`config.mk`:
```
export PLATFORM = ihp-sg13g2
export DESIGN_NAME = sdram_fsm_flat
export DESIGN_NICKNAME = d
export VERILOG_FILES = /design/src/rtl/sdram_fsm_if.sv /design/src/rtl/sdram_fsm.sv /design/src/flat_wrapper.sv
export SDC_FILE = /design/constraint.sdc
export NUM_CORES = 1
export LEC_CHECK = 0
export ABC_AREA = 0
export BUFFER_PORTS_ARGS = -buffer_cell sg13g2_buf_2
export CAP_MARGIN = 20
export CORE_MARGIN = 24
export CORE_UTILIZATION = 59
export CTS_CLUSTER_DIAMETER = 150
export DETAILED_ROUTE_END_ITERATION = 12
export PLACE_DENSITY = 0.82
export SLEW_MARGIN = 5
export SYNTH_ARGS = -nofsm -noshare
export SYNTH_HDL_FRONTEND = slang
export SYNTH_SLANG_ARGS = --single-unit
export TNS_END_PERCENT = 10
```
`constraint.sdc`:
```
create_clock -name clk -period 1.7 [get_ports clk]
set_input_delay 0 -clock clk [delete_from_list [all_inputs] [get_ports clk]]
set_output_delay 0 -clock clk [all_outputs]
set_load 0.01 [all_outputs]
```
`src/rtl/sdram_fsm_if.sv`:
```
// Request/status bundle between the SDRAM sequencer and its requester and command encoder.
// master = requester side (drives requests), slave = sequencer side (drives state and strobes).
interface sdram_fsm_if;
  logic        wr_sdram_req;
  logic        rd_sdram_req;
  logic [4:0]  init_st;
  logic [4:0]  work_st;
  logic [15:0] cnt_work;
  logic [2:0]  sys_state;
  logic        init_done;
  logic        wr_data_en;
  logic        rd_data_vld;
  logic        wr_ack;
  logic        rd_ack;

  modport master (
    output wr_sdram_req, rd_sdram_req,
    input  init_st, work_st, cnt_work, sys_state, init_done,
    input  wr_data_en, rd_data_vld, wr_ack, rd_ack
  );

  modport slave (
    input  wr_sdram_req, rd_sdram_req,
    output init_st, work_st, cnt_work, sys_state, init_done,
    output wr_data_en, rd_data_vld, wr_ack, rd_ack
  );
endinterface

```
`src/rtl/sdram_fsm.sv`:
```
// SDRAM sequencer: power-up init, then refresh / read-burst / write-burst arbitration.
// All outputs registered; requests are level-held and only sampled in W_IDLE.
module sdram_fsm #(
  parameter int T200US     = 20000,
  parameter int TRP        = 2,
  parameter int TRFC       = 7,
  parameter int TMRD       = 2,
  parameter int TRCD       = 2,
  parameter int CL         = 3,
  parameter int BURST_LEN  = 512,
  parameter int REF_PERIOD = 1560
) (
  input logic       clk,
  input logic       rst_n,
  sdram_fsm_if.slave bus
);

  typedef enum logic [4:0] {
    I_200US, I_PRE, I_WAIT_PRE,
    I_REF1, I_REF2, I_REF3, I_REF4, I_REF5, I_REF6, I_REF7, I_REF8,
    I_WAIT_RE1, I_WAIT_RE2, I_WAIT_RE3, I_WAIT_RE4,
    I_WAIT_RE5, I_WAIT_RE6, I_WAIT_RE7, I_WAIT_RE8,
    I_MRS, I_WATI_MRS, I_DONE
  } init_st_t;

  typedef enum logic [4:0] {
    W_IDLE, W_ACTIVE, W_TRCD, W_REF, W_RC, W_READ, W_RDDAT, W_CL,
    W_WRITE, W_PRECH, W_TRP, W_BSTOP, W_CHGACT, W_TRPACT
  } work_st_t;

  localparam logic [2:0] SYS_IDLE  = 3'd0;
  localparam logic [2:0] SYS_READ  = 3'd1;
  localparam logic [2:0] SYS_WRITE = 3'd2;
  localparam logic [2:0] SYS_REF   = 3'd3;
  localparam logic [2:0] SYS_INIT  = 3'd4;

  init_st_t    init_st;
  work_st_t    work_st;
  logic [15:0] cnt_work;
  logic [15:0] ref_timer;
  logic [15:0] init_len;
  logic [15:0] work_len;
  logic [2:0]  sys_state;
  logic        init_done;
  logic        wr_data_en;
  logic        rd_data_vld;
  logic        wr_ack;
  logic        rd_ack;
  logic        ref_pend;
  logic        init_last;
  logic        work_last;
  logic        ref_wrap;

  always_comb begin
    init_len = 16'd1;
    case (init_st)
      I_200US:    init_len = 16'(T200US);
      I_WAIT_PRE: init_len = 16'(TRP);
      I_WAIT_RE1, I_WAIT_RE2, I_WAIT_RE3, I_WAIT_RE4,
      I_WAIT_RE5, I_WAIT_RE6, I_WAIT_RE7, I_WAIT_RE8:
                  init_len = 16'(TRFC);
      I_WATI_MRS: init_len = 16'(TMRD);
      default:    ;
    endcase
    work_len = 16'd1;
    case (work_st)
      W_TRCD:           work_len = 16'(TRCD);
      W_RC:             work_len = 16'(TRFC);
      W_CL:             work_len = 16'(CL);
      W_RDDAT, W_WRITE: work_len = 16'(BURST_LEN);
      W_TRP:            work_len = 16'(TRP);
      default:          ;
    endcase
  end

  assign init_last = (cnt_work == init_len - 16'd1);
  assign work_last = (cnt_work == work_len - 16'd1);
  assign ref_wrap  = (ref_timer == 16'(REF_PERIOD - 1));

  always_ff @(posedge clk or negedge rst_n) begin
    if (!rst_n) begin
      init_st     <= I_200US;
      work_st     <= W_IDLE;
      cnt_work    <= '0;
      sys_state   <= SYS_INIT;
      init_done   <= 1'b0;
      wr_data_en  <= 1'b0;
      rd_data_vld <= 1'b0;
      wr_ack      <= 1'b0;
      rd_ack      <= 1'b0;
      ref_timer   <= '0;
      ref_pend    <= 1'b0;
    end else begin
      rd_ack <= 1'b0;
      wr_ack <= 1'b0;
      if (cnt_work != 16'hFFFF)
        cnt_work <= cnt_work + 16'd1;
      // A wrap that lands while a refresh is already pending is absorbed, not queued.
      if (init_done) begin
        ref_timer <= ref_wrap ? '0 : ref_timer + 16'd1;
        if (ref_wrap)
          ref_pend <= 1'b1;
      end

      if (init_st != I_DONE) begin
        if (init_last) begin
          cnt_work <= '0;
          case (init_st)
            I_REF1, I_REF2, I_REF3, I_REF4, I_REF5, I_REF6, I_REF7, I_REF8:
              init_st <= init_st_t'(init_st + 5'd8);
            I_WAIT_RE1, I_WAIT_RE2, I_WAIT_RE3, I_WAIT_RE4,
            I_WAIT_RE5, I_WAIT_RE6, I_WAIT_RE7:
              init_st <= init_st_t'(init_st - 5'd7);
            I_WATI_MRS: begin
              init_st   <= I_DONE;
              init_done <= 1'b1;
              sys_state <= SYS_IDLE;
            end
            default:
              init_st <= init_st_t'(init_st + 5'd1);
          endcase
        end
      end else if (work_st == W_IDLE) begin
        if (ref_pend) begin
          work_st   <= W_REF;
          sys_state <= SYS_REF;
          ref_pend  <= 1'b0;
          cnt_work  <= '0;
        end else if (bus.rd_sdram_req) begin
          work_st   <= W_ACTIVE;
          sys_state <= SYS_READ;
          cnt_work  <= '0;
        end else if (bus.wr_sdram_req) begin
          work_st   <= W_ACTIVE;
          sys_state <= SYS_WRITE;
          cnt_work  <= '0;
        end
      end else if (work_last) begin
        cnt_work <= '0;
        case (work_st)
          W_REF:    work_st <= W_RC;
          W_ACTIVE: work_st <= W_TRCD;
          W_TRCD: begin
            // sys_state doubles as the remembered transaction type.
            if (sys_state == SYS_READ) begin
              work_st <= W_READ;
            end else begin
              work_st    <= W_WRITE;
              wr_data_en <= 1'b1;
            end
          end
          W_READ:   work_st <= W_CL;
          W_CL: begin
            work_st     <= W_RDDAT;
            rd_data_vld <= 1'b1;
          end
          W_RDDAT: begin
            work_st     <= W_PRECH;
            rd_data_vld <= 1'b0;
          end
          W_WRITE: begin
            work_st    <= W_BSTOP;
            wr_data_en <= 1'b0;
          end
          W_BSTOP:  work_st <= W_PRECH;
          W_PRECH:  work_st <= W_TRP;
          W_TRP: begin
            work_st   <= W_IDLE;
            rd_ack    <= (sys_state == SYS_READ);
            wr_ack    <= (sys_state == SYS_WRITE);
            sys_state <= SYS_IDLE;
          end
          default: begin
            work_st   <= W_IDLE;
            sys_state <= SYS_IDLE;
          end
        endcase
      end
    end
  end

  assign bus.init_st     = init_st;
  assign bus.work_st     = work_st;
  assign bus.cnt_work    = cnt_work;
  assign bus.sys_state   = sys_state;
  assign bus.init_done   = init_done;
  assign bus.wr_data_en  = wr_data_en;
  assign bus.rd_data_vld = rd_data_vld;
  assign bus.wr_ack      = wr_ack;
  assign bus.rd_ack      = rd_ack;

endmodule

```
`src/flat_wrapper.sv`:
```
// flat-port wrapper written by rule: the top's interface ports become plain ports
module sdram_fsm_flat 
#(
  parameter int T200US     = 20000,
  parameter int TRP        = 2,
  parameter int TRFC       = 7,
  parameter int TMRD       = 2,
  parameter int TRCD       = 2,
  parameter int CL         = 3,
  parameter int BURST_LEN  = 512,
  parameter int REF_PERIOD = 1560
)
  (clk, rst_n, bus_wr_sdram_req, bus_rd_sdram_req, bus_init_st, bus_work_st, bus_cnt_work, bus_sys_state, bus_init_done, bus_wr_data_en, bus_rd_data_vld, bus_wr_ack, bus_rd_ack);
  sdram_fsm_if bus_i ();
  input logic clk;
  input logic rst_n;
  input wire logic [$bits(bus_i.wr_sdram_req)-1:0] bus_wr_sdram_req;
  input wire logic [$bits(bus_i.rd_sdram_req)-1:0] bus_rd_sdram_req;
  output wire logic [$bits(bus_i.init_st)-1:0] bus_init_st;
  output wire logic [$bits(bus_i.work_st)-1:0] bus_work_st;
  output wire logic [$bits(bus_i.cnt_work)-1:0] bus_cnt_work;
  output wire logic [$bits(bus_i.sys_state)-1:0] bus_sys_state;
  output wire logic [$bits(bus_i.init_done)-1:0] bus_init_done;
  output wire logic [$bits(bus_i.wr_data_en)-1:0] bus_wr_data_en;
  output wire logic [$bits(bus_i.rd_data_vld)-1:0] bus_rd_data_vld;
  output wire logic [$bits(bus_i.wr_ack)-1:0] bus_wr_ack;
  output wire logic [$bits(bus_i.rd_ack)-1:0] bus_rd_ack;
  assign bus_i.wr_sdram_req = bus_wr_sdram_req;
  assign bus_i.rd_sdram_req = bus_rd_sdram_req;
  assign bus_init_st = bus_i.init_st;
  assign bus_work_st = bus_i.work_st;
  assign bus_cnt_work = bus_i.cnt_work;
  assign bus_sys_state = bus_i.sys_state;
  assign bus_init_done = bus_i.init_done;
  assign bus_wr_data_en = bus_i.wr_data_en;
  assign bus_rd_data_vld = bus_i.rd_data_vld;
  assign bus_wr_ack = bus_i.wr_ack;
  assign bus_rd_ack = bus_i.rd_ack;
  sdram_fsm #(.T200US(T200US), .TRP(TRP), .TRFC(TRFC), .TMRD(TMRD), .TRCD(TRCD), .CL(CL), .BURST_LEN(BURST_LEN), .REF_PERIOD(REF_PERIOD)) u_core (.clk(clk), .rst_n(rst_n), .bus(bus_i));
endmodule
```
### Word-level counts from Yosys, hierarchy flattened

Cells that the tools add are included.

* bits in registers: 51
* input bits: 4
* output and inout bits: 34
* logic and storage cells: 126

* mux-type cells: 44
* reduce and logical (&&, ||, !) cells: 20
* equality and inequality tests: 42
* bitwise logic cells: 2
* $add $sub $neg: 7

Operators with widths (number)
* $mux 16: 9
* $eq 5x4->1 const B: 12
* $pmux 15 s3: 1
* $eq 5x3->1 const B: 8
* $pmux 10 s4: 1
* $pmux 5 s8: 1
* $add 16x1->16 const B: 2
* $eq 16x16->1: 2
* $mux 3: 9
* $mux 5: 5
* $eq 5x2->1 const B: 4
* $eq 5x5->1 const B: 4
* $eq 16x11->1 const B: 1
* $ne 16x16->1 const B: 1
* $reduce_or 8->1: 2
* $sub 15x1->16 const B: 1
* $pmux 5 s3: 1
* $mux 1: 14
* $sub 10x1->11 const B: 1
* $logic_not 5->1: 2
* $reduce_and 5->1: 2
* $reduce_or 9->1: 1
* $reduce_or 2->1: 4
* $reduce_or 7->1: 1
* 20 further kinds: 26

### Depth between registers and ports, before layout

Gate-level depths: netlist of run 1.

* depth in word-level cells: 8
* gate-level depth with buffers: 8
* gate-level depth less buffers: 7

### Worst setup path before layout of run 1

No wires, ideal clock.

* path kind: flip-flop to flip-flop
* start: register u_core.work_st[2], in the netlist u_core.bus.work_st[2]
* end: register u_core.rd_data_vld, in the netlist u_core.bus.rd_data_vld
* arrival time: 1.220 ns
* cell stages (with the launch flop): 9
* buffers on the path: 1
* clock period less this slack: 1.342 ns
* path slack: 0.358 ns
* required time: 1.577 ns
* library setup time: 0.123 ns
* path through: dfrbpq_1 buf_16 nand2b_1 o21ai_1 nand4_1 mux2_2 or2_2 nor2_1 mux2_1

* cells in the longest elaborated chain, start to end: 6
* elaborated cells between the ends (all ways): 16
* those cells by class: 1 x add/sub; 7 x eq/ne; 2 x mux; 1 x bitwise; 5 x reduce/logical

RTL lines
* start: declaration: RTL line sdram_fsm.sv:38 `work_st_t work_st;`
* start signal: assignment: RTL line sdram_fsm.sv:83 `work_st <= W_IDLE;`
* start signal: assignment: RTL line sdram_fsm.sv:125 `work_st <= W_REF;`
* start signal: assignment: RTL line sdram_fsm.sv:130 `work_st <= W_ACTIVE;`
* $eq 5x3->1 (tied with other cells): RTL line sdram_fsm.sv:66, sdram_fsm.sv:140
* $reduce_or 2->1 (on tied branches)
* $pmux 10 s4: RTL line sdram_fsm.sv:66 `case (work_st)`
* $sub 10x1->11: RTL line sdram_fsm.sv:77 `assign work_last = (cnt_work == work_len - 16'd1);`
* $eq 16x16->1: RTL line sdram_fsm.sv:77
* $reduce_and 4->1 (no line)
* end signal: assignment: RTL line sdram_fsm.sv:88 `rd_data_vld <= 1'b0;`
* end signal: assignment: RTL line sdram_fsm.sv:155 `rd_data_vld <= 1'b1;`
* end signal: assignment: RTL line sdram_fsm.sv:159 `rd_data_vld <= 1'b0;`
* end: declaration: RTL line sdram_fsm.sv:46 `logic rd_data_vld;`

Parallel ways exist; a longest one is shown, timed or not.
A chain may end at the register's enable or synchronous reset.

### Worst setup path after layout of run 1

* start: register u_core.init_st[1], in the netlist u_core.bus.init_st[1]
* end: register u_core.init_st[0], in the netlist u_core.bus.init_st[0]

* cells in the longest elaborated chain, start to end: 6
* elaborated cells between the ends (all ways): 29
* those cells by class: 1 x add/sub; 20 x eq/ne; 2 x mux; 6 x reduce/logical

RTL lines
* start: declaration: RTL line sdram_fsm.sv:37 `init_st_t init_st;`
* start signal: assignment: RTL line sdram_fsm.sv:110 `init_st <= init_st_t'(init_st + 5'd8);`
* start signal: assignment: RTL line sdram_fsm.sv:113 `init_st <= init_st_t'(init_st - 5'd7);`
* start signal: assignment: RTL line sdram_fsm.sv:120 `init_st <= init_st_t'(init_st + 5'd1);`
* $eq 5x4->1 (tied with other cells): RTL line sdram_fsm.sv:56, sdram_fsm.sv:108
* $reduce_or 8->1 or $reduce_or 2->1 (tied branches)
* $pmux 15 s3: RTL line sdram_fsm.sv:56 `case (init_st)`
* $sub 15x1->16: RTL line sdram_fsm.sv:76 `assign init_last = (cnt_work == init_len - 16'd1);`
* $eq 16x16->1: RTL line sdram_fsm.sv:76
* $reduce_and 2->1 (no line)

Parallel ways exist; a longest one is shown, timed or not.

==> summary.md, run 1 <==
| Metric | Value |
|---|---|
| Run status | completed |
| WL per Instance | 24.23 µm |
| HPWL Detailed | 7.826 mm |
| Hold path start | bus_rd_sdram_req |
| Layout cell share with drive strength beyond 1 | 16.75% |
| Setup_tns | 0 ns |
| Crit path launch type | flip-flop |
| Metal3 Routed Length | 4.110 mm |
| Root buffer cell | buf_4 |
| HP Class | primary input to flip-flop |
| Largest delay share family, worst path | simple AND/OR/NAND/NOR gates |
| H-tree levels | 3 |
| #FFs+latches synth | 50 |
| Maximum root-to-sink buffer count | 2 |
| Worst Hold Path EP | u_core.bus.sys_state[0] |
| Slowest cell on the critical path | dfrbpq_1 |
| YS warnings | 1 |
| Critical path depth | 7 |
| R2r worst-path depth | 7 |
| Via density | 6.485 |
| Mean Syn Cell Area | 16.46 µm² |
| Antenna-violating nets left | 0 |
| Mapped Cells | 330 |
| Most frequent cells in the layout | dfrbpq_1, buf_2, buf_1 |
| Static leakage | 198.1 nW |
| IO Pins | 38 |
| Metal2 Wirelength | 5.328 mm |
| Full die area | 20720 µm² |
| Clock Skews | 0.005108 ns |
| WHS Path Cells | 4 |
| Worst EP required | 1.81 ns |
| Synth Net Count | 334 |
| Least-Margin Pin Slew | 0.2456 ns |
| First-pass GRT wire length | 15.70 mm |
| End of the worst register-to-register path | u_core.bus.init_st[0] |
| Reg2reg start | u_core.bus.init_st[1] |
| Slew Limit Fails | 0 |
| Clk slew on worst S/H paths | 0.05 ns |
| Cell Chain, Critical Path | or2_1 -> nor4_2 -> mux2_1 -> nor3_2 -> and2_1 -> o21ai_1 -> or4_1 |
| Crit path time final | 1.495 ns |
| Setup crit end kind | flip-flop |
| FF+latch area | 2449 µm² |
| Number of global-route vias before repair | 2567 |
| Maximum vdd drop | 0.003913 V |
| GRT overflow | 0 |
| Critical path data arrival time | 1.61 ns |
| GRT Total Usage | 6.738% |
| Slew margin rel. | 90.20% |
| Fmax | 669.0 MHz |
| Largest net degree at the start of global routing | 9 |
| Tapcells | 0 |
| Post CTS Setup Buffer Count | 0 |
| Antenna cells | 0 |
| Initial core utilization | 62.69% |
| Pins over their fanout limit | 0 |
| Clk Latency, worst-skew pair | 0.23 ns |
| Commonest non-fill, non-tap cell in the layout | dfrbpq_1 |
| Sink Count | 50 |
| PwrDens | 448.9 nW/µm² |
| Setup violators final | 0 |
| Area growth, synth to finish | 9.853% |
| DR iter-0 viols | 152 |
| Setup crit start | u_core.bus.init_st[1] |
| Buf/Inv on CP | 0 |
| Routed WL | 9.838 mm |
| Critical path class | flip-flop to flip-flop |
| Worst path max stage delay | 0.24 ns |
| RSZ-0062 raised after global routing | false |
| CP max FO | 6 |
| Gpl congestion | 0.4711 |
| DIE HEIGHT | 144.0 µm |
| Nets | 406 |
| Hold WS | 0.03368 ns |
| Drt first pass iters | 4 |
| Fill count | 422 |
| Area occupied by multi-input gates | 2653 µm² |
| Fin crit share | 87.93% |
| Vias | 2633 |
| Synth Flop Type | dfrbpq_1 |
| # port buffers | 36 |
| Register-to-register path setup slack | 0.21 ns |
| Sequential share of the synthesized area | 45.09% |
| Post-synth cell types | 40 |
| Final Hold Viols | 0 |
| Max Cap Violations | 0 |
| CTS tree | done |
| Die Span X | 144.0 µm |
| Initial antenna violation count | 0 |
| CORE AREA | 8666 µm² |
| Residual DRC | 0 |
| Post-Syn Area | 5432 µm² |
| Routed wl Metal4 | 364 µm |
| Num CTS Buffers | 9 |
| Row cnt | 24 |
[layout make-up]
cell class	count	area share, %
multi-input cells	251	44.45
flip-flops and latches	50	41.05
repair buffers	73	10.19
clock buffers	9	2.189
inverters	16	1.459
clock inverters	6	0.5473
tie cells	1	0.1216
[layer usage]
layer / track usage, % / vias up / share of wire, %
Metal3: 10.00 / 83 / 42
Metal1: - / 1353 / -
Metal2: 17.75 / 1193 / 54
Metal5: 0 / - / 0.36
Metal4: 0.1369 / 4 / 3.7
[metrics by stage]
step                      instances  area (µm²)  setup WS, ns  total power [mW]  util (%)
after floorplan                 330        5432        0.3578             2.044         -
after global placement          390        5788        0.2693             2.224     66.79
after detailed placement        390        5788        0.2391             2.235     66.79
after CTS                       406        5968        0.2198             2.693     68.87
after global routing            406        5968       0.08002             2.789     68.87
final                           406        5968        0.2052             2.679     68.87
[Yosys cell counts, types with 2 or more instances]
library cell | instances | area, µm²
nor2b_1 | 5 | 45.36
inv_1 | 16 | 87.09
buf_16 | 2 | 90.72
mux2_1 | 6 | 108.9
nand4_1 | 11 | 119.8
xor2_1 | 10 | 145.2
a21o_1 | 10 | 127.0
nand2b_1 | 5 | 45.36
a21oi_1 | 26 | 235.9
or3_1 | 3 | 38.10
a221oi_1 | 2 | 29.03
nor4_2 | 2 | 43.55
o21ai_1 | 22 | 199.6
nand3_1 | 22 | 199.6
buf_1 | 2 | 14.52
dfrbpq_1 | 50 | 2449
buf_2 | 4 | 36.29
nor2_1 | 24 | 174.2
nor3_1 | 14 | 127.0
xnor2_1 | 15 | 217.7
a21oi_2 | 5 | 72.58
and3_1 | 6 | 76.20
or2_1 | 3 | 27.22
and2_1 | 7 | 63.50
nor4_1 | 6 | 65.32
nor3_2 | 3 | 48.99
and4_1 | 3 | 43.55
nor2_2 | 4 | 43.55
nand2_1 | 23 | 166.9
or4_1 | 3 | 43.55
a22oi_1 | 3 | 32.55
buf_8 | 4 | 94.35
a21o_2 | 2 | 29.03
[state kept, by name, summed over array words and instances (netlist names), 3 cells and up]
name and count:
u_core.bus.work_st 4, u_core.bus.init_st 5, u_core.bus.cnt_work 16, u_core.bus.sys_state 3, u_core.ref_timer 16
[power by group]
group	total, mW	internal, mW	switching (mW)
Combinational	0.418	0.193	0.225
Sequential	1.79	1.71	0.0843
Clock	0.469	0.206	0.263
Total	2.68	2.11	0.572
[worst max-delay path by stage]
stage | endpoint | slack (ns)
5_1_grt | u_core.bus.sys_state[1] | 0.08
3_3_place_gp | u_core.bus.sys_state[1] | 0.27
3_5_place_dp | u_core.bus.sys_state[1] | 0.24
6_report | u_core.bus.init_st[0] | 0.21
4_1_cts | u_core.bus.init_st[0] | 0.22
2_1_floorplan | u_core.bus.rd_data_vld | 0.36
[logic make-up (layout without fill, tap and decap cells)]
| group | after synthesis | count (layout) | synth area share [%] |
|---|---|---|---|
| buffers and inverters | 28 | 104 | 5.945 |
| AOI/OAI and AO/OA | 70 | 70 | 13.36 |
| other | 1 | 1 | 0.1336 |
| xor gates and xnor gates | 25 | 25 | 6.680 |
| DFF | 50 | 50 | 45.09 |
| muxes | 7 | 7 | 2.371 |
| and+or+nand+nor | 149 | 149 | 26.42 |
[what timing repair did]
item	4_1_cts	5_1_grt
resized for setup	0	0
endpoints found under the hold margin	3	0
hold buffers	1	0
[worst min-delay path, delay by kind of cell]
kind	cells	cell delay, ns
compound gates	2	0.13
buf+inv	2	0.10
No activity file was read; power rests on OpenSTA's default activity.
==> inputs of run 2 (changes only) <==
--- a/config.mk
+++ b/config.mk
@@ -6,13 +6,13 @@
 export NUM_CORES = 1
 export LEC_CHECK = 0
 export ABC_AREA = 0
-export BUFFER_PORTS_ARGS = -buffer_cell sg13g2_buf_2
 export CAP_MARGIN = 20
 export CORE_MARGIN = 24
-export CORE_UTILIZATION = 59
+export CORE_UTILIZATION = 60
 export CTS_CLUSTER_DIAMETER = 150
 export DETAILED_ROUTE_END_ITERATION = 12
-export PLACE_DENSITY = 0.82
+export DONT_BUFFER_PORTS = 1
+export PLACE_DENSITY = 0.79
 export SLEW_MARGIN = 5
 export SYNTH_ARGS = -nofsm -noshare
 export SYNTH_HDL_FRONTEND = slang
==> summary.md, run 2 (synthesized netlist as in run 1, its figures left out) <==
| Metric | Value |
|---|---|
| HPWL Detailed | 7.110 mm (-9.2%) |
| Area growth, synth to finish | 4.910% |
| Initial core utilization | 63.01% (+0.32 points) |
| Critical path class | flip-flop to flip-flop |
| Tapcells | 0 (unchanged) |
| Die Span X | 143.2 µm (-0.56%) |
| Cell Chain, Critical Path | or2_1 -> nor4_2 -> mux2_1 -> nor3_2 -> nand2_1 -> nor3_1 -> xnor2_1 |
| Slowest cell on the critical path | dfrbpq_1 |
| Clock share of power | 17.6% (about the same) |
| Row cnt | 24 (unchanged) |
| CTS tree | done |
| WL per Instance | 26.57 µm (+9.7%) |
| GRT overflow | 0 (unchanged) |
| Comb power frac | 14.6% (-1.0 points) |
| PwrDens | 465.1 nW/µm² (+3.6%) |
| Antenna cells | 0 (unchanged) |
| Max Cap Violations | 0 (unchanged) |
| Fin crit share | 90.46% (+2.5 points) |
| Fmax | 650.2 MHz (-2.8%) |
| RSZ-0062 raised after global routing | false |
| Run status | completed |
| Pins over their fanout limit | 0 (unchanged) |
| Critical path data arrival time | 1.64 ns (+0.03 ns) |
| Gpl congestion | 0.4778 (+1.4%) |
| Switching Share | 21.93% (+0.58 points) |
| Number of global-route vias before repair | 2399 (-6.5%) |
| Vias | 2458 (-6.6%) |
| Full die area | 20490 µm² (-1.1%) |
| Static leakage | 210.0 nW (+6.0%) |
| Initial antenna violation count | 0 (unchanged) |
| Top flop regs | u_core.bus.cnt_work (16), u_core.ref_timer (16), u_core.bus.init_st (5) |
| Clock Skews | 0.007526 ns (+0.002418 ns) |
| Layout cell share with drive strength beyond 1 | 8.824% (-7.9 points) |
| Worst path max stage delay | 0.24 ns (about the same) |
| Least-Margin Pin Slew | 0.2637 ns (+0.01803 ns) |
| # port buffers | 0 (-100%) |
| Slew Limit Fails | 0 (unchanged) |
| Clk Latency, worst-skew pair | 0.23 ns (about the same) |
| CORE AREA | 8622 µm² (-0.50%) |
| NetSw | 0.5813 mW (+1.6%) |
| DIE HEIGHT | 143.2 µm (-0.56%) |
| Hold WS | 0.1379 ns (+0.1042 ns) |
| CP max FO | 8 (+2) |
| Num CTS Buffers | 9 (unchanged) |
| First-pass GRT wire length | 15.57 mm (-0.87%) |
| Internal Pwr Total | 2.069 mW (-1.8%) |
| Fill count | 427 (+1.2%) |
| Maximum root-to-sink buffer count | 2 (unchanged) |
| FF+latch area | 2449 µm² (unchanged) |
| GRT Total Usage | 6.755% (+0.016 points) |
| Finished Layout Cells | 374 (-7.9%) |
| Total Power | 2.651 mW (-1.0%) |
| Root buffer cell | buf_4 |
| DR iter-0 viols | 219 (+44%) |
| Routed WL | 9.938 mm (+1.0%) |
| Metal2 Wirelength | 5.213 mm (-2.2%) |
| Setup crit end kind | flip-flop |
| H-tree levels | 3 (unchanged) |
| Largest net degree at the start of global routing | 51 (+42) |
| Sequential power share | 67.8% (+0.9 points) |
| IO Pins | 38 (unchanged) |
| Most frequent cells in the layout | dfrbpq_1, buf_1, a21oi_1 |
| Register-to-register path setup slack | 0.16 ns (-0.04 ns) |
| Setup_tns | 0 ns (unchanged) |
| Maximum vdd drop | 0.006663 V (+70%) |
| Max layer used | Metal4 |
| Dpl cells | 348 (-11%) |
| Worst EP required | 1.80 ns (about the same) |
| Nets | 374 (-7.9%) |
| Setup violators final | 0 (unchanged) |
| Crit path launch type | flip-flop |
| Crit path time final | 1.538 ns (+0.04312 ns) |
| Residual DRC | 0 (unchanged) |
| Metal3 Routed Length | 4.396 mm (+7.0%) |
| Sink Count | 50 (unchanged) |
| Clk slew on worst S/H paths | 0.05 ns (about the same) |
| Routed wl Metal4 | 328 µm (-9.9%) |
| Final Hold Viols | 0 (unchanged) |
| Drt first pass iters | 4 (unchanged) |
| HP Class | primary input to flip-flop |
| Core Util, Final | 66.10% (-2.8 points) |
| Via density | 6.572 (+1.3%) |
| Slew margin rel. | 89.48% (-0.72 points) |
| Antenna-violating nets left | 0 (unchanged) |
| Area occupied by multi-input gates | 2674 µm² (+0.82%) |
| Commonest non-fill, non-tap cell in the layout | dfrbpq_1 |
## run 2: worst max-delay path: cells and delay by family, from the launching register on
family | cells | cell delay, ns
and+or+nand+nor | 5 | 0.83
DFF | 1 | 0.24
muxes | 1 | 0.22
xor gates and xnor gates | 1 | 0.12
## run 2: path summary, 6_finish.rpt
| check | startpoint | end | cells past startpoint |
|---|---|---|---|
| worst max-delay path | u_core.bus.init_st[2] | u_core.bus.init_st[2] | 7 |
| worst min-delay path | bus_wr_sdram_req | u_core.bus.sys_state[2] | 4 |
| worst max register to register | u_core.bus.init_st[2] | u_core.bus.init_st[2] | 7 |
| worst min register to register | u_core.ref_timer[15] | u_core.ref_timer[15] | 1 |
| max in group asynchronous | rst_n | u_core.ref_timer[3] | 5 |
| min in group asynchronous | rst_n | u_core.ref_timer[14] | 2 |
## run 2: area by class of cell
cell class,count,area share (%)
flip-flops and latches,50,42.98
clock inverters,6,0.5731
inverters,16,1.528
multi-input cells,251,46.93
tie cells,1,0.1273
clock buffers,9,2.292
repair buffers,41,5.571
## run 2: timing repair
item	CTS	global route
gates resized for setup	0	3
setup buffers	0	0
setup endpoints to repair	0	3
endpoints found under the hold margin	52	0
hold buffers	2	0
## run 2: power groups by stage
stage / logic (mW) / clock network (mW) / registers, mW
finish: 0.387 / 0.466 / 1.80
detailed placement: 0.356 / 0 / 1.82
floorplan: 0.206 / 0 / 1.84
global route: 0.434 / 0.531 / 1.81
CTS: 0.376 / 0.481 / 1.80
global placement: 0.348 / 0 / 1.81
## run 2: layer usage
metal | GRT usage, % | up-vias
Metal5 | 0 | -
Metal4 | 0 | 0
Metal3 | 10.49 | 60
Metal2 | 17.32 | 1107
Metal1 | - | 1291
## run 2: through the flow
step | area (µm²) | setup WS, ns
2_1_floorplan | 5432 | 0.3578
3_3_place_gp | 5414 | 0.1847
3_5_place_dp | 5414 | 0.1774
4_1_cts | 5610 | 0.1416
5_1_grt | 5699 | 0.01598
6_report | 5699 | 0.1621
==> inputs of run 3 (changes only) <==
--- a/config.mk
+++ b/config.mk
@@ -6,13 +6,16 @@
 export NUM_CORES = 1
 export LEC_CHECK = 0
 export ABC_AREA = 0
+export ABC_CLOCK_PERIOD_IN_PS = 1700
 export CAP_MARGIN = 20
+export CELL_PAD_IN_SITES_DETAIL_PLACEMENT = 1
+export CELL_PAD_IN_SITES_GLOBAL_PLACEMENT = 1
 export CORE_MARGIN = 24
-export CORE_UTILIZATION = 60
+export CORE_UTILIZATION = 50
 export CTS_CLUSTER_DIAMETER = 150
 export DETAILED_ROUTE_END_ITERATION = 12
 export DONT_BUFFER_PORTS = 1
-export PLACE_DENSITY = 0.79
+export PLACE_DENSITY_LB_ADDON = 0.1
 export SLEW_MARGIN = 5
 export SYNTH_ARGS = -nofsm -noshare
 export SYNTH_HDL_FRONTEND = slang
==> summary.md, run 3 (synthesized netlist as in run 1, its figures left out) <==
| Metric | Value |
|---|---|
| CTS tree | done |
| Routed WL | 11.11 mm (+12%) |
| Finished Layout Cells | 376 (+0.53%) |
| Num CTS Buffers | 9 (unchanged) |
| Slew margin rel. | 89.10% (-0.38 points) |
| Residual DRC | 0 (unchanged) |
| Initial core utilization | 53.07% (-9.9 points) |
| Reg2reg start | u_core.bus.work_st[3] |
| Clk Latency, worst-skew pair | 0.25 ns (+0.02 ns) |
| Number of global-route vias before repair | 2621 (+9.3%) |
| Critical path data arrival time | 1.68 ns (+0.04 ns) |
| End of the worst register-to-register path | u_core.bus.sys_state[1] |
| Least-Margin Pin Slew | 0.2733 ns (+0.009613 ns) |
| Setup_tns | 0 ns (unchanged) |
| DIE HEIGHT | 152.2 µm (+6.3%) |
| Die Span X | 152.2 µm (+6.3%) |
| Area growth, synth to finish | 4.876% (about the same) |
| IO Pins | 38 (unchanged) |
| Commonest non-fill, non-tap cell in the layout | dfrbpq_1 |
| Critical path class | flip-flop to flip-flop |
| Core Util, Final | 55.65% (-10 points) |
| Buf/Inv on CP | 1 (+1) |
| RSZ-0062 raised after global routing | false |
| Run status | completed |
| CP max FO | 6 (-2) |
| Pins over their fanout limit | 0 (unchanged) |
| Dpl cells | 350 (+0.57%) |
| Top flop regs | u_core.bus.cnt_work (16), u_core.ref_timer (16), u_core.bus.init_st (5) |
| Worst EP required | 1.83 ns (+0.03 ns) |
| Cell Chain, Critical Path | buf_1 -> nand2b_1 -> o21ai_1 -> nand4_1 -> mux2_2 -> nor2_2 -> a221oi_1 -> mux2_1 |
| R2r worst-path depth | 8 (+1) |
| Setup crit start | u_core.bus.work_st[3] |
| Setup violators final | 0 (unchanged) |
| Initial antenna violation count | 0 (unchanged) |
| Maximum vdd drop | 0.005981 V (-10%) |
| Most frequent cells in the layout | dfrbpq_1, buf_1, a21oi_1 |
| Final Hold Viols | 0 (unchanged) |
| GRT Total Usage | 6.446% (-0.31 points) |
| Static leakage | 269.9 nW (+29%) |
| Root buffer cell | buf_4 |
| GRT overflow | 0 (unchanged) |
| Sink Count | 50 (unchanged) |
| PwrDens | 468.8 nW/µm² (+0.80%) |
| Vias | 2530 (+2.9%) |
| Final Cell Area | 5697 µm² (about the same) |
| Maximum root-to-sink buffer count | 2 (unchanged) |
| Drt first pass iters | 4 (unchanged) |
| # port buffers | 0 (unchanged) |
| Row cnt | 26 (+8.3%) |
| Slew Limit Fails | 0 (unchanged) |
| Fmax | 644.0 MHz (-0.96%) |
| Largest net degree at the start of global routing | 51 (unchanged) |
| Via density | 6.729 (+2.4%) |
| HPWL Detailed | 8.108 mm (+14%) |
| Slowest cell on the critical path | dfrbpq_1 |
| Crit path launch type | flip-flop |
| Worst Hold Path EP | u_core.bus.sys_state[2] |
| Antenna cells | 0 (unchanged) |
| Largest delay share family, worst path | simple AND/OR/NAND/NOR gates |
| WHS Path Cells | 4 (unchanged) |
| DP Area | 5431 µm² (+0.30%) |
| Hold path start | bus_wr_sdram_req |
| Nets | 376 (+0.53%) |
| Worst path max stage delay | 0.23 ns (about the same) |
| CORE AREA | 10240 µm² (+19%) |
| Antenna-violating nets left | 0 (unchanged) |
| DR iter-0 viols | 135 (-38%) |
| Fin crit share | 91.34% (+0.87 points) |
| Clk slew on worst S/H paths | 0.05 ns (about the same) |
| Tapcells | 0 (unchanged) |
| Hold WS | 0.1513 ns (+0.01346 ns) |
| Layout cell share with drive strength beyond 1 | 9.043% (+0.22 points) |
| Register-to-register path setup slack | 0.15 ns (about the same) |
| H-tree levels | 3 (unchanged) |
| First-pass GRT wire length | 17.19 mm (+10%) |
| Full die area | 23180 µm² (+13%) |
| Gpl congestion | 0.4813 (+0.73%) |
| HP Class | primary input to flip-flop |
| WL per Instance | 29.54 µm (+11%) |
| Clock Skews | 0.008924 ns (+0.001397 ns) |
| Setup crit end kind | flip-flop |
| Max Cap Violations | 0 (unchanged) |
| Crit path time final | 1.553 ns (+0.01484 ns) |
-- run 3: power breakdown --
group / internal, mW / switching, mW
Clock: 0.206 / 0.281
Sequential: 1.71 / 0.0842
Combinational: 0.154 / 0.237
Total: 2.07 / 0.602
-- run 3: routing by layer --
layer / global-route usage, % / vias to the layer above / wire length (µm)
Metal5: 0 / - / 8
Metal4: 0 / 2 / 200
Metal3: 10.25 / 48 / 4971
Metal2: 16.21 / 1184 / 5927
Metal1: - / 1296 / -
-- run 3: timing repair --
item	4_1_cts	5_1_grt
setup buffers	0	1
hold buffers	2	0
setup endpoints to repair	0	7
hold endpoints to repair	52	0
resized for setup	0	3
-- run 3: tightest hold or removal path: stages --
cell and delay (ns):
nor3_1 0.03, nor2_1 0.14, a221oi_1 0.11, nand2_1 0.06
-- run 3: area by class of cell --
type	count	area [µm²]
Inverter	16	87.09
Tie cell	1	7.258
Multi-Input combinational cell	251	2653
Fill cell	698	4540
Clock buffer	9	130.6
Clock inverter	6	32.66
Sequential cell	50	2455
Timing Repair Buffer	43	332.0
-- run 3: per-stage QoR --
step | power (mW) | setup slack [ns]
final | 2.671 | 0.1473
after global routing | 2.790 | 0.002543
after CTS | 2.678 | 0.1131
after floorplan | 2.044 | 0.3578
after detailed placement | 2.178 | 0.1233
after global placement | 2.167 | 0.1448
-- run 3: worst max-delay path by stage --
stage | to | cells after the start
after floorplan | u_core.bus.rd_data_vld | 8
after global placement | u_core.bus.wr_ack | 7
after detailed placement | u_core.bus.sys_state[1] | 8
after CTS | u_core.bus.sys_state[1] | 8
after global routing | u_core.bus.work_st[1] | 8
final | u_core.bus.sys_state[1] | 8
